==> config.mk <==
export PLATFORM = asap7
export DESIGN_NAME = uart_rx_frame_flat
export DESIGN_NICKNAME = d
export VERILOG_FILES = /design/src/rtl/uart_rx_frame_pkg.sv /design/src/rtl/uart_rx_frame_if.sv /design/src/rtl/uart_rx_frame_baud_tick.sv /design/src/rtl/uart_rx_frame.sv /design/src/flat_wrapper.sv
export SDC_FILE = /design/constraint.sdc
export NUM_CORES = 1
export LEC_CHECK = 0
export ABC_AREA = 1
export BUFFER_PORTS_ARGS = -buffer_cell BUFx2_ASAP7_75t_R
export CORE_ASPECT_RATIO = 1.4
export CORE_UTILIZATION = 45
export CORNER = WC
export CTS_CLUSTER_DIAMETER = 40
export CTS_CLUSTER_SIZE = 14
export DETAILED_ROUTE_END_ITERATION = 8
export PLACE_DENSITY_LB_ADDON = 0.3
export SLEW_MARGIN = 20
export SYNTH_ARGS = -nofsm -noshare
export SYNTH_HDL_FRONTEND = slang
export SYNTH_SLANG_ARGS = --single-unit
==> constraint.sdc <==
# times in ps, capacitances in fF
create_clock -name clk -period 540 [get_ports clk]
set_input_delay 27 -clock clk [delete_from_list [all_inputs] [get_ports clk]]
set_output_delay 27 -clock clk [all_outputs]
set_load 2 [all_outputs]
==> src/rtl/uart_rx_frame_pkg.sv <==
// uart_rx_frame_pkg: receiver FSM state encoding and baud divider helper shared by the UART blocks
package uart_rx_frame_pkg;
    typedef enum logic [1:0] {IDLE = 2'd0, START = 2'd1, DATA = 2'd2, STOP = 2'd3} uart_state_t;
    function automatic int uart_div(input int clk_mhz, input int baud, input int os);
        return clk_mhz * 1_000_000 / (baud * os);
    endfunction
endpackage

==> src/rtl/uart_rx_frame_if.sv <==
// uart_rx_frame_if: serial line in, valid/ready word out and status flags of the UART receiver
//   rx        serial line, idle high
//   rx_data   received word, stable while valid_out
//   valid_out rx_data holds an unconsumed word
//   ready_in  downstream accepts the word
//   rx_busy   receiver is inside a frame
//   frame_err one-cycle pulse, stop bit low, word dropped
//   overrun   one-cycle pulse, word dropped because holding register was full
//   master: receiver side, slave: line driver / word consumer side
interface uart_rx_frame_if #(parameter int DATA_WIDTH = 8);
    logic                  rx;
    logic [DATA_WIDTH-1:0] rx_data;
    logic                  valid_out;
    logic                  ready_in;
    logic                  rx_busy;
    logic                  frame_err;
    logic                  overrun;
    modport master (input rx, ready_in, output rx_data, valid_out, rx_busy, frame_err, overrun);
    modport slave (output rx, ready_in, input rx_data, valid_out, rx_busy, frame_err, overrun);
endinterface

==> src/rtl/uart_rx_frame_baud_tick.sv <==
// uart_baud_tick: oversampling prescaler, counts 0..DIV-1 while en and pulses tick on DIV-1
//   clk, rst  clock, async active-high reset
//   en        count enable
//   clear     force the count back to 0
//   tick      combinational pulse on the last count while enabled
module uart_baud_tick #(
    parameter int DIV = 1
) (
    input  logic clk,
    input  logic rst,
    input  logic en,
    input  logic clear,
    output logic tick
);
    localparam int W = DIV > 1 ? $clog2(DIV) : 1;
    localparam logic [W-1:0] LAST = W'(DIV - 1);
    logic [W-1:0] cnt_q, cnt_d;
    assign tick = en && cnt_q == LAST;
    always_comb cnt_d = clear ? '0 : tick ? '0 : en ? cnt_q + 1'b1 : cnt_q;
    always_ff @(posedge clk or posedge rst)
        if (rst) cnt_q <= '0;
        else cnt_q <= cnt_d;
endmodule

==> src/rtl/uart_rx_frame.sv <==
// uart_rx_frame: oversampling 8N1 UART receiver with a valid/ready holding register
//   clk, rst  clock, async active-high reset
//   bus       uart_rx_frame_if master: rx line in, rx_data/valid_out/ready_in, rx_busy, frame_err, overrun
module uart_rx_frame
    import uart_rx_frame_pkg::*;
#(
    parameter int DATA_WIDTH   = 8,
    parameter int BAUDRATE     = 9600,
    parameter int CLK_FREQ_MHZ = 125,
    parameter int OVERSAMPLE   = 16
) (
    input logic           clk,
    input logic           rst,
    uart_rx_frame_if.master bus
);
    localparam int DIV = uart_div(CLK_FREQ_MHZ, BAUDRATE, OVERSAMPLE);
    localparam int OS_W = $clog2(OVERSAMPLE);
    localparam int BIT_W = $clog2(DATA_WIDTH + 1);
    localparam logic [OS_W-1:0] OS_HALF = OS_W'(OVERSAMPLE / 2 - 1);
    localparam logic [OS_W-1:0] OS_LAST = OS_W'(OVERSAMPLE - 1);
    localparam logic [BIT_W-1:0] BIT_LAST = BIT_W'(DATA_WIDTH - 1);
    uart_state_t           state_q, state_d;
    logic [1:0]            sync_q, sync_d;
    logic                  prev_q;
    logic [OS_W-1:0]       os_q, os_d;
    logic [BIT_W-1:0]      bit_q, bit_d;
    logic [DATA_WIDTH-1:0] sh_q, sh_d, data_q, data_d;
    logic                  valid_q, valid_d, fe_q, fe_d, ov_q, ov_d;
    logic                  rx_s, fall, tick, busy;
    assign rx_s = sync_q[1];
    assign fall = prev_q & ~rx_s;
    assign busy = state_q != IDLE;
    uart_baud_tick #(.DIV(DIV)) u_tick (
        .clk  (clk),
        .rst  (rst),
        .en   (busy),
        .clear(~busy),
        .tick (tick)
    );
    always_comb begin
        sync_d  = {sync_q[0], bus.rx};
        state_d = state_q;
        os_d    = os_q;
        bit_d   = bit_q;
        sh_d    = sh_q;
        data_d  = data_q;
        valid_d = valid_q & ~bus.ready_in;
        fe_d    = 1'b0;
        ov_d    = 1'b0;
        case (state_q)
            IDLE: if (fall) begin
                state_d = START;
                os_d    = '0;
                bit_d   = '0;
            end
            START: if (tick) begin
                os_d = os_q + 1'b1;
                if (os_q == OS_HALF) begin
                    state_d = rx_s ? IDLE : DATA;
                    os_d    = '0;
                end
            end
            DATA: if (tick) begin
                os_d = os_q + 1'b1;
                if (os_q == OS_LAST) begin
                    os_d    = '0;
                    sh_d    = {rx_s, sh_q[DATA_WIDTH-1:1]};
                    bit_d   = bit_q + 1'b1;
                    state_d = bit_q == BIT_LAST ? STOP : DATA;
                end
            end
            default: if (tick) begin
                os_d = os_q + 1'b1;
                // Leaving at mid-stop leaves half a bit to catch a back-to-back start edge
                if (os_q == OS_LAST) begin
                    state_d = IDLE;
                    if (!rx_s) fe_d = 1'b1;
                    else if (!valid_q || bus.ready_in) begin
                        data_d  = sh_q;
                        valid_d = 1'b1;
                    end else ov_d = 1'b1;
                end
            end
        endcase
    end
    always_ff @(posedge clk or posedge rst)
        if (rst) begin
            state_q <= IDLE;
            sync_q  <= 2'b11;
            prev_q  <= 1'b1;
            os_q    <= '0;
            bit_q   <= '0;
            sh_q    <= '0;
            data_q  <= '0;
            valid_q <= 1'b0;
            fe_q    <= 1'b0;
            ov_q    <= 1'b0;
        end else begin
            state_q <= state_d;
            sync_q  <= sync_d;
            prev_q  <= rx_s;
            os_q    <= os_d;
            bit_q   <= bit_d;
            sh_q    <= sh_d;
            data_q  <= data_d;
            valid_q <= valid_d;
            fe_q    <= fe_d;
            ov_q    <= ov_d;
        end
    assign bus.rx_data   = data_q;
    assign bus.valid_out = valid_q;
    assign bus.rx_busy   = busy;
    assign bus.frame_err = fe_q;
    assign bus.overrun   = ov_q;
endmodule

==> src/flat_wrapper.sv <==
// flat-port wrapper written by rule: the top's interface ports become plain ports
module uart_rx_frame_flat import uart_rx_frame_pkg::*;
#(
    parameter int DATA_WIDTH   = 8,
    parameter int BAUDRATE     = 9600,
    parameter int CLK_FREQ_MHZ = 125,
    parameter int OVERSAMPLE   = 16
)
  (clk, rst, bus_rx, bus_ready_in, bus_rx_data, bus_valid_out, bus_rx_busy, bus_frame_err, bus_overrun);
  uart_rx_frame_if #(.DATA_WIDTH(DATA_WIDTH)) bus_i ();
  input logic clk;
  input logic rst;
  input wire logic [$bits(bus_i.rx)-1:0] bus_rx;
  input wire logic [$bits(bus_i.ready_in)-1:0] bus_ready_in;
  output wire logic [$bits(bus_i.rx_data)-1:0] bus_rx_data;
  output wire logic [$bits(bus_i.valid_out)-1:0] bus_valid_out;
  output wire logic [$bits(bus_i.rx_busy)-1:0] bus_rx_busy;
  output wire logic [$bits(bus_i.frame_err)-1:0] bus_frame_err;
  output wire logic [$bits(bus_i.overrun)-1:0] bus_overrun;
  assign bus_i.rx = bus_rx;
  assign bus_i.ready_in = bus_ready_in;
  assign bus_rx_data = bus_i.rx_data;
  assign bus_valid_out = bus_i.valid_out;
  assign bus_rx_busy = bus_i.rx_busy;
  assign bus_frame_err = bus_i.frame_err;
  assign bus_overrun = bus_i.overrun;
  uart_rx_frame #(.DATA_WIDTH(DATA_WIDTH), .BAUDRATE(BAUDRATE), .CLK_FREQ_MHZ(CLK_FREQ_MHZ), .OVERSAMPLE(OVERSAMPLE)) u_core (.clk(clk), .rst(rst), .bus(bus_i));
endmodule
==> impl_results.md, run 1 <==
* Final setup skew at ~9.0 ps
* Post-CTS Resized at 0
* Detailed placement HPWL at 386 um
* Share of the cycle needed by the critical path after routing at 0.845
* Placeable core area at roughly 76 um^2
* Fraction of layout instances using a drive strength above 1 at 0.186
* Pre-Repair DR Iteration Count at 3
* Leading cell types by total area after synthesis: DFFASRHQNx1 46%, OAI21x1 9.3%, NAND2x1 8.3%, NOR2x1 6.0%, INVx1 5.5%
* Overall routed net length at 488 um
* Final GP Congestion at 0.507
* Most used cell along the critical path: INVx2
* Num Clock Sinks at 42
* P per Cell Area at between 3000 and 4000 mW/mm^2
* DR DRC count at 0
* Startpoint class of the critical path: flop
* R2R Setup Slk at roughly 84 ps
* Endpoints failing setup at 0
* Kind of end point of the critical path: flop
* Count of filler cells inserted in the layout at between 300 and 400
* Area of the multi-input gates at ~16 um^2
* Top fanout value on the critical path at 6
* Overflow left after global routing at 0
* Slowest stage delay, CP at about 140 ps
* Net total in the final layout at approximately 320
* Sequential cell area at 15.9 um^2
* Shortest period the worst path allows at about 460 ps
* Routed via count at between 2000 and 2500
* Die boundary height at approximately 12 um
* Clock-pin slew on the worst setup and hold paths at 63 ps
* Number of cells produced by synthesis at 245
* Pins Over Slew Limit at 0
* Sequential-to-total area share from yosys stat at 0.456
* Floorplan row count at 38
* Count of state elements after synthesis at 42
* Clk Latency, worst-skew pair at between 80 and 90 ps
* Aggregate negative setup slack at 0 ps
* Vias in the first global route at 2000
* Dominant cell type by area after synthesis: DFFASRHQNx1
* Portion of total power attributed to the clock network at 0.282
* Static Leakage at 377 nW
* Worst Tran Pin Value at roughly 190 ps
* Run status: complete, no violations
* # IOs at 16
* Highest clock rate at about 2200 MHz
* Internal power consumption at about 0.087 mW
* Per-instance average area after synthesis at ~0.14 um^2
* Post-DRT Antenna Nets at 0
* Die area at between 100 and 150 um^2
* Util after Layout at 0.537
* Total Routing Usage GR at 0.0570
* Sequential cell fraction of total power at 0.373
* Maximum capacitance violations at 0
* Ant. Diodes at 0
* Arrival @ worst endpoint at around 520 ps
* Area grow syn2layout at 16.7%
* Psw at 0.0654 mW
* Worst-case reg-to-reg path depth at 8
* # hold bufs at CTS at 4
* Worst hold-check path type: primary input to async pin
* Via count normalized by instance count at 5.36
* Reg-to-reg endpoint: u_core.state_q[1]
* Critical path buffer and inverter count at 3
* Library cell contributing the largest single delay on the critical path: DFFASRHQNx1
* Gate power share at 0.345
* RSZ-0062 raised after global routing: no
* Routed len/inst at ~1.3 um
* Clock Root Buffer: BUFx2
* First-pass GRT wire length at ~850 um
* Number of distinct library cell variants in the gate-level netlist after synthesis at 25
* DIE WIDTH at roughly 9.4 um
* Number of CTS-inserted buffers at 5
* Largest net degree at the start of global routing at 28
* Critical setup path kind: flop to flop
* Critical path's top delay family: flip-flops
* Setup Fix Bufs, Post-CTS at 0
* Tightest slew margin relative to the limit at 0.407
* Number of H-tree levels at 2
* Worst reg2reg startpoint: u_core.state_q[0]
* Hold violation count in the final report at 0
* Synth Warn # at 1
* CP required at between 600 and 700 ps
* Starting Density at 0.460
* Longest Clk Path Bufs at 2
* Fraction of post-synthesis cell area in the top cell type by area at 0.456
* Critical Path, Cell by Cell: INVx2 -> NOR2x1 -> INVx2 -> AOI21x1 -> NOR2x2 -> INVx2 -> OAI21x1 -> NAND2x2
* Count of input and output buffers at 15
* Fraction of power spent switching nets at 0.427
* Post-Syn Area at ~35 um^2
* Clock tree from TritonCTS: built
* Worst-case vdd ir drop at ~0.001 V
* DR iter-0 viols at 22
-- worst max-delay path by stage --
stage,to,depth (start not counted),start
3_5_place_dp,u_core.state_q[1],8,u_core.state_q[0]
5_1_grt,u_core.state_q[1],8,u_core.state_q[0]
3_3_place_gp,u_core.state_q[1],8,u_core.state_q[0]
4_1_cts,u_core.state_q[1],8,u_core.state_q[0]
6_report,u_core.state_q[1],8,u_core.state_q[0]
2_1_floorplan,u_core.state_q[1],8,u_core.state_q[0]
-- cell usage after synthesis --
cell and count:
NOR3x2 1, XOR2x2 3, AND3x1 8, INVx1 44, NOR2x2 2, INVx2 5, OR2x2 1, NAND2x1 33
OAI21x1 28, AND2x2 4, AOI21x1 3, TIEHIx1 1, OR3x1 3, NAND2x2 6, BUFx12f 1, OA21x2 4
AND4x1 1, NOR3x1 3, NOR2x1 24, AND2x4 1, NAND3x2 1, BUFx6f 2, DFFASRHQNx1 42, AO21x1 14
NAND3x1 10
-- kinds of logic (layout without fill, tap and decap cells) --
logic type | count (synthesis) | count (layout) | share of synthesized area
XOR/XNOR | 3 | 3 | 0.0138
other | 1 | 42 | 0.00125
AO/OA/AOI/OAI | 49 | 49 | 0.150
buffers and inverters | 52 | 78 | 0.0793
flip-flops | 42 | 42 | 0.456
AND/OR/NAND/NOR | 98 | 98 | 0.300
-- layout by cell type (no fill, tap or decap) --
cell type    Yosys  final
AND2x2           4      4
AND2x4           1      1
AND3x1           8      8
AND4x1           1      1
AO21x1          14     14
AOI21x1          3      3
BUFx10           0      1
BUFx2            0     25
BUFx3            0      1
BUFx8            0      1
DFFASRHQNx1     42     42
INVx1           44     43
INVx2            5      6
INVx4            0      1
NAND2x1         33     33
NAND2x2          6      6
NAND3x1         10     10
NAND3x2          1      1
NOR2x1          24     24
NOR2x2           2      2
NOR3x1           3      3
NOR3x2           1      1
OA21x2           4      4
OAI21x1         28     28
OR2x2            1      1
OR3x1            3      3
TIEHIx1          1     42
XOR2x2           3      3
-- stage by stage --
step           instance area, um^2  hold slack, ps  cells  total power, mW  worst slack, ps
2_1_floorplan                 36.7            8.14    286            0.106              117
3_3_place_gp                  39.7            34.0    376            0.111             94.6
3_5_place_dp                  39.7            34.1    376            0.111             85.4
4_1_cts                       40.8            4.30    388            0.155             83.3
5_1_grt                       40.8           0.402    388            0.160             63.0
6_report                      40.8            3.48    388            0.153             83.7
-- final cells by class --
cell class,instances,area share
tie,42,0.0450
clock buffer,7,0.0182
inverter,49,0.0547
clock inverter,1,0.00215
sequential,42,0.390
timing repair buffer,21,0.0379
tap,76,0.0543
multi-input combinational,150,0.397
-- registers in the layout (all words and copies together) (netlist names) --
name / cells
u_core.bus.valid_out: 1
u_core.prev_q: 1
u_core.os_q: 4
u_core.bus.rx_data: 8
u_core.bus.frame_err: 1
u_core.u_tick.cnt_q: 10
u_core.state_q: 2
u_core.sync_q: 2
u_core.sh_q: 8
u_core.bus.overrun: 1
u_core.bit_q: 4
-- tightest hold or removal path, stage by stage --
cell and delay, ps:
BUFx2 23, BUFx2 27, INVx2 72
-- power groups by stage --
stage / Sequential [mW] / Clock [mW] / Combinational [mW]
floorplan: 0.0567 / 0 / 0.0492
global placement: 0.0586 / 0 / 0.0520
detailed placement: 0.0587 / 0 / 0.0525
CTS: 0.0572 / 0.0444 / 0.0530
global route: 0.0577 / 0.0465 / 0.0556
finish: 0.0572 / 0.0431 / 0.0529
-- layer usage --
metal | wire (um) | GRT usage
M2 | 182 | 0.108
M3 | 263 | 0.129
M4 | 33 | 0.0229
M5 | 8 | 0.0163
M6 | 0 | 0
M7 | 0 | 0
(Power assumes the default switching activity.)
==> run 2: changes to the inputs <==
Settings changed: ABC_AREA 1 to 0.
Clock period 540 ps to 457 ps, I/O delays scaled along.
==> run 2 against run 1 <==
  * Synthesized area is 11% lower
  * Synthesized cell count is 16% lower
  * Cell count is 7.0% lower
  * Register-to-register slack worse by 69 ps
  * Setup slack worse by 69 ps
  * Design area is 6.0% lower
  * Critical path depth is 3 lower
  * Global-route usage is 0.77 points higher
  * Wire length is 7.8% higher
  * Non-clock buffer count is 21 higher
  * Power is 5.9% higher
  * First-iteration DRC count is 82% higher
  * Critical endpoint is now u_core.sh_q[5]
  * Highest routed layer unchanged
==> impl_results.md, run 2 <==
* Pins Over Slew Limit at 0
* Most common cell after layout, fill and taps aside: BUFx2
* Arrival @ worst endpoint at around 500 ps
* Most common flop cell mapped by yosys: DFFASRHQNx1
* Worst-case reg-to-reg path depth at 5
* Area grow syn2layout at 23.5%
* Top fanout value on the critical path at 10
* Endpoints failing setup at 0
* Final GP Congestion at around 0.53
* Starting Density at 0.458
* Aggregate negative setup slack at 0 ps
* Startpoint of the lowest-slack hold path: bus_rx
* Placeable core area at 67.7 um^2
* Longest Clk Path Bufs at 2
* Number of cells produced by synthesis at 207
* DR iter-0 viols at 40
* Worst reg2reg startpoint: u_core.state_q[1]
* R2R Setup Slk at around 15 ps
* Sequential-to-total area share from yosys stat at 0.513
* Largest family of logic cells by synthesized area: simple AND/OR/NAND/NOR gates
* Ant. Diodes at 0
* Hold path endpoint: u_core.sync_q[0]
* Count of state elements after synthesis at 42
* Total Routing Usage GR at 0.0647
* First-pass GRT wire length at around 880 um
* Leading cell types by total area after synthesis: DFFASRHQNx1 51%, AOI21x1 6.4%, AND2x2 5.6%, INVx1 4.4%, AND3x1 3.1%
* Worst hold-check path type: primary input to flop
* Vias in the first global route at between 2000 and 2500
* CP required at between 500 and 600 ps
* Fraction of post-synthesis cell area in the top cell type by area at 0.513
* Fraction of layout instances using a drive strength above 1 at 0.304
* DIE WIDTH at approximately 9 um
* Via count normalized by instance count at 5.81
* Count of filler cells inserted in the layout at around 360
* Number of CTS-inserted buffers at 5
* Kind of end point of the critical path: flop
* Number of distinct library cell variants in the gate-level netlist after synthesis at 33
* Worst-case vdd ir drop at roughly 0.0013 V
* Dominant cell type by area after synthesis: DFFASRHQNx1
* Final instance area at 38.3 um^2
* Placed cell area at roughly 36 um^2
* Overflow left after global routing at 0
* Highest clock rate at ~2300 MHz
* Critical setup path kind: flop to flop
* Routed len/inst at approximately 1.5 um
* Synth Warn # at 1
* Startpoint class of the critical path: flop
* Worst Tran Pin Value at 110 ps
* Final setup skew at ~9.1 ps
* DR DRC count at 0
* Largest net degree at the start of global routing at 37
* Post-Syn Area at a little over 30 um^2
* RSZ-0062 raised after global routing: no
* Simple-gate share of the synthesized area at 0.239
* Final worst slack at 14.9 ps
* Shortest period the worst path allows at about 440 ps
* Detailed placement HPWL at around 400 um
* P per Cell Area at 4230 mW/mm^2
* Max FFs per register at 10
* Pre-Repair DR Iteration Count at 2
* Per-instance average area after synthesis at about 0.15 um^2
* Share of the cycle needed by the critical path after routing at 0.967
* Total power after layout at between 0.15 and 0.2 mW
* Overall routed net length at about 530 um
* Maximum capacitance violations at 0
* Net total in the final layout at ~300
* Die boundary height at 11.8 um
* Run status: complete, no violations
* Static Leakage at 397 nW
* Compound-Gate Fraction of Synth Area at 0.149
* Commonest cells after routing, fill and taps aside: 44 x BUFx2, 42 x DFFASRHQNx1, 42 x TIEHIx1
* Synthesized-area fraction occupied by xor and xnor cells at 0.0263
* Count of input and output buffers at 15
* Share of flip-flops with an asynchronous set or reset after synthesis at 1.00
* Die area at ~110 um^2
* Top cell types by occurrence after synthesis: 42 x DFFASRHQNx1, 31 x INVx1, 20 x AND2x2, 17 x AOI21x1, 11 x AND3x1
* Tightest slew margin relative to the limit at 0.655
* Number of H-tree levels at 2
* Register containing the most flip-flops in the final layout: u_core.u_tick.cnt_q
* Worst Hold Depth at 4
* # IOs at 16
* Adder and majority cell fraction of the synthesized area at 0
* Clock Root Buffer: BUFx2
* Clock-pin slew on the worst setup and hold paths at roughly 60 ps
* Clock tree from TritonCTS: built
* Most common cell in the netlist: DFFASRHQNx1
* Hold violation count in the final report at 0
* Worst-case setup slack after placement at approximately 21 ps
* Post-DRT Antenna Nets at 0
* Num Clock Sinks at between 40 and 50
* Floorplan row count at 36
* Clk Latency, worst-skew pair at between 80 and 90 ps
* Reg-to-reg endpoint: u_core.sh_q[5]
* Post-CTS Resized at 0
* Routed via count at between 2000 and 2500
-- run 2: cell types whose count changed in the layout (fill, tap and decap cells not counted), sizes merged, moves of 10 or more --
cell / change
BUF: +21
INV: -17
NAND2: -32
AOI21: +14
AND2: +16
NAND3: -10
OAI21: -21
NOR2: -18
-- run 2: timing repair --
item / 4_1_cts / 5_1_grt
hold endpoints to repair: 35 / 6
setup endpoints to repair: 0 / 0
setup buffers: 0 / 0
hold buffers: 6 / 2
-- run 2: report_power, final --
| group | total (mW) | leakage, nW | internal, mW | switching (mW) |
|---|---|---|---|---|
| clock | 0.0515 | 14.3 | 0.0239 | 0.0276 |
| sequential | 0.0693 | 90.1 | 0.0629 | 0.00627 |
| combinational | 0.0413 | 293 | 0.0179 | 0.0231 |
-- run 2: worst max-delay path by stage --
stage	cells past startpoint	to	from
final	5	u_core.sh_q[5]	u_core.state_q[1]
after global routing	5	u_core.sh_q[2]	u_core.state_q[1]
after CTS	5	u_core.sh_q[5]	u_core.state_q[1]
after detailed placement	5	u_core.sh_q[5]	u_core.state_q[1]
after global placement	5	u_core.sh_q[5]	u_core.state_q[1]
after floorplan	5	u_core.u_tick.cnt_q[9]	u_core.u_tick.cnt_q[1]
-- run 2: per-layer routing --
metal	part of all wire	routed length, um	global-route usage	up-vias
M5	0.023	12	0.0181	0
M2	0.35	182	0.126	1214
M6	0	0	0	0
M3	0.58	305	0.151	57
M4	0.049	26	0.0179	14
M7	0	0	0	-
M1	-	-	-	812
-- run 2: cells by family (layout without fill, tap and decap cells) --
kind of cell,after synthesis,after routing
AO/OA/AOI/OAI,40,40
XOR/XNOR,5,5
buffers and inverters,41,82
flip-flops,42,42
other,1,42
AND/OR/NAND/NOR,78,78
-- run 2: stage by stage --
step / std cells / util / hold WS, ps
CTS: 357 / 0.558 / 7.49
finish: 361 / 0.566 / 9.65
detailed placement: 343 / 0.539 / 29.9
floorplan: 248 / - / 3.99
global route: 361 / 0.566 / 3.57
global placement: 343 / 0.539 / 29.6
-- run 2: worst max-delay path, stage by stage (launching register included) --
cell         delay (ps)
DFFASRHQNx1         128
AND2x2               58
OR3x1                51
OR5x1               105
AND2x2               53
AOI21x1              18
-- run 2: final cells by class --
cell class	count	area, um^2	share of cell area
clock inverters	1	0.0729	0.00190
flip-flops and latches	42	15.9	0.415
multi-input cells	123	12.9	0.335
inverters	32	1.43	0.0373
well taps	72	2.10	0.0548
repair buffers	42	3.34	0.0871
tie cells	42	1.84	0.0479
clock buffers	7	0.773	0.0202
==> run 3: changes to the inputs <==
Settings changed: ABC_AREA 0 to 1, CTS_BUF_LIST from default to BUFx2_ASAP7_75t_R.
==> run 3 against run 2 <==
  * Critical path depth is 3 higher
  * Highest routed layer unchanged
  * Clock skew grew 0.68 ps
  * Utilization is 2.2 points lower
  * Register-to-register slack improved by 9 ps
==> impl_results.md, run 3 (synthesized netlist as in run 1, its figures left out) <==
* Run status: complete, no violations
* Internal power consumption at ~0.097 mW
* Area grow syn2layout at 18.3%
* Kind of end point of the critical path: flop
* Fraction of power spent switching nets at 0.449
* Number of H-tree levels at 2
* Arrival @ worst endpoint at roughly 500 ps
* Num Clock Sinks at 42
* Psw at 0.0793 mW
* Most common cell after layout, fill and taps aside: INVx1
* Longest Clk Path Bufs at 2
* Final GP Congestion at just over 0.5
* Fraction of layout instances using a drive strength above 1 at 0.209
* Max FFs per register at 10
* Pre-Repair DR Iteration Count at 3
* Detailed placement HPWL at around 420 um
* DIE WIDTH at 9.45 um
* Routed via count at around 2100
* Total M3 wirelength after detailed routing at a little over 300 um
* Share of the cycle needed by the critical path after routing at 0.948
* Die area at between 100 and 150 um^2
* Worst-case vdd ir drop at between 0.001 and 0.0015 V
* Top fanout value on the critical path at 10
* Critical setup path kind: flop to flop
* Most used cell along the critical path: NAND2x1
* Library cell contributing the largest single delay on the critical path: DFFASRHQNx1
* Startpoint class of the critical path: flop
* Gate power share at 0.415
* Tightest slew margin relative to the limit at 0.316
* Aggregate negative setup slack at 0 ps
* Fin cells at between 300 and 400
* Commonest cells after routing, fill and taps aside: 43 x INVx1, 42 x DFFASRHQNx1, 42 x TIEHIx1
* Starting Density at 0.460
* Floorplan row count at 38
* Length of routed M4 wiring at approximately 28 um
* Placed cell area at between 40 and 50 um^2
* Worst hold-check path type: primary input to async pin
* Highest clock rate at 2310 MHz
* RSZ-0062 raised after global routing: no
* Critical Path, Cell by Cell: INVx1 -> NAND2x1 -> NOR2x1 -> NAND3x2 -> NOR2x2 -> NAND2x2 -> OAI21x1 -> NAND2x1
* Slowest stage delay, CP at slightly above 100 ps
* Clk Latency, worst-skew pair at roughly 84 ps
* Maximum capacitance violations at 0
* Total Routing Usage GR at 0.0608
* Sequential cell fraction of total power at 0.366
* Post-DRT Antenna Nets at 0
* Overflow left after global routing at 0
* Number of CTS-inserted buffers at 5
* Hold violation count in the final report at 0
* Vias in the first global route at just over 2000
* Highest layer used for signal routing: M5
* Cell count after placement at roughly 380
* DR iter-0 viols at 29
* Endpoints failing setup at 0
* Routed len/inst at between 1 and 1.5 um
* Overall routed net length at about 530 um
* DR DRC count at 0
* Shortest period the worst path allows at 433 ps
* Pins Over Slew Limit at 0
* Portion of total power attributed to the clock network at 0.220
* Largest net degree at the start of global routing at 33
* P per Cell Area at around 4300 mW/mm^2
* Clock-pin slew on the worst setup and hold paths at 62 ps
* Placeable core area at roughly 76 um^2
* Critical path's top delay family: simple AND/OR/NAND/NOR gates
* Wire length the detailed router placed on M2 at 183 um
* Worst Tran Pin Value at about 220 ps
* Final instance area at roughly 41 um^2
* First-pass GRT wire length at around 900 um
* Final setup skew at 9.75 ps
* Clock tree from TritonCTS: built
* Ant. Diodes at 0
* Static Leakage at approximately 400 nW
* Critical path buffer and inverter count at 1
* Count of input and output buffers at 15
* Clock Root Buffer: BUFx2
* Net total in the final layout at between 300 and 400
* CP required at approximately 510 ps
* # IOs at 16
* Register containing the most flip-flops in the final layout: u_core.u_tick.cnt_q
* Via count normalized by instance count at roughly 5.4
* Die boundary height at between 10 and 15 um
[run 3: changes by cell type in the layout (fill, tap and decap cells not counted), sizes merged, moves of 6 or more]
cell	delta
OR4	-6
AOI21	-14
BUF	-14
OAI21	+21
INV	+19
NAND3	+10
AND2	-16
OR3	-7
NOR2	+18
NAND2	+32
AO21	+8
[run 3: area by class of cell]
| type | instances | area (um^2) |
|---|---|---|
| flip-flops and latches | 42 | 15.9 |
| well taps | 76 | 2.22 |
| clock buffers | 5 | 0.365 |
| fillers | 420 | 34.6 |
| tie cells | 42 | 1.84 |
| inverters | 49 | 2.23 |
| repair buffers | 30 | 2.35 |
| multi-input cells | 150 | 16.2 |
| clock inverters | 3 | 0.204 |
[run 3: worst register-to-register path, delay by kind of cell, from the launching register on]
family	cells	stage delay [ps]
DFF	1	103
AOI/OAI and AO/OA	1	31
buffers and inverters	1	34
and+or+nand+nor	6	239
[run 3: metrics by stage]
step           hold slack (ps)   util  power (mW)  worst slack (ps)
2_1_floorplan             3.99      -       0.125              33.6
3_3_place_gp              29.6  0.529       0.134              19.6
3_5_place_dp              29.9  0.529       0.135              18.2
4_1_cts                   4.27  0.541       0.174              10.2
5_1_grt                   1.48  0.544       0.185              4.99
6_report                  7.64  0.544       0.177              24.0
[run 3: final timing paths]
path | start | end | slack, ps | cells after the start
setup / recovery | u_core.u_tick.cnt_q[5] | u_core.bus.rx_data[2] | 24 | 8
hold / removal | rst | u_core.u_tick.cnt_q[2] | 8 | 3
setup reg to reg | u_core.u_tick.cnt_q[5] | u_core.bus.rx_data[2] | 24 | 8
hold reg to reg | u_core.sync_q[0] | u_core.sync_q[1] | 67 | 1
max in group asynchronous | rst | u_core.bus.rx_data[1] | 300 | 4
min in group clk | bus_rx | u_core.sync_q[0] | 10 | 4
[run 3: power by group through the flow]
stage / clock (mW) / sequential [mW] / combinational (mW)
detailed placement: 0 / 0.0692 / 0.0657
finish: 0.0388 / 0.0646 / 0.0733
global route: 0.0429 / 0.0650 / 0.0771
CTS: 0.0406 / 0.0675 / 0.0663
floorplan: 0 / 0.0670 / 0.0581
global placement: 0 / 0.0691 / 0.0650
[run 3: repair_timing]
item | 4_1_cts | 5_1_grt
setup endpoints to repair | 0 | 4
setup buffers | 0 | 2
hold endpoints to repair | 29 | 0
hold buffers | 4 | 0
resized for setup | 0 | 0
[run 3: per-layer routing]
layer | track usage | vias up
M7 | 0 | -
M2 | 0.109 | 1200
M6 | 0 | 0
M3 | 0.145 | 56
M4 | 0.0187 | 11
M5 | 0.0211 | 0
M1 | - | 864
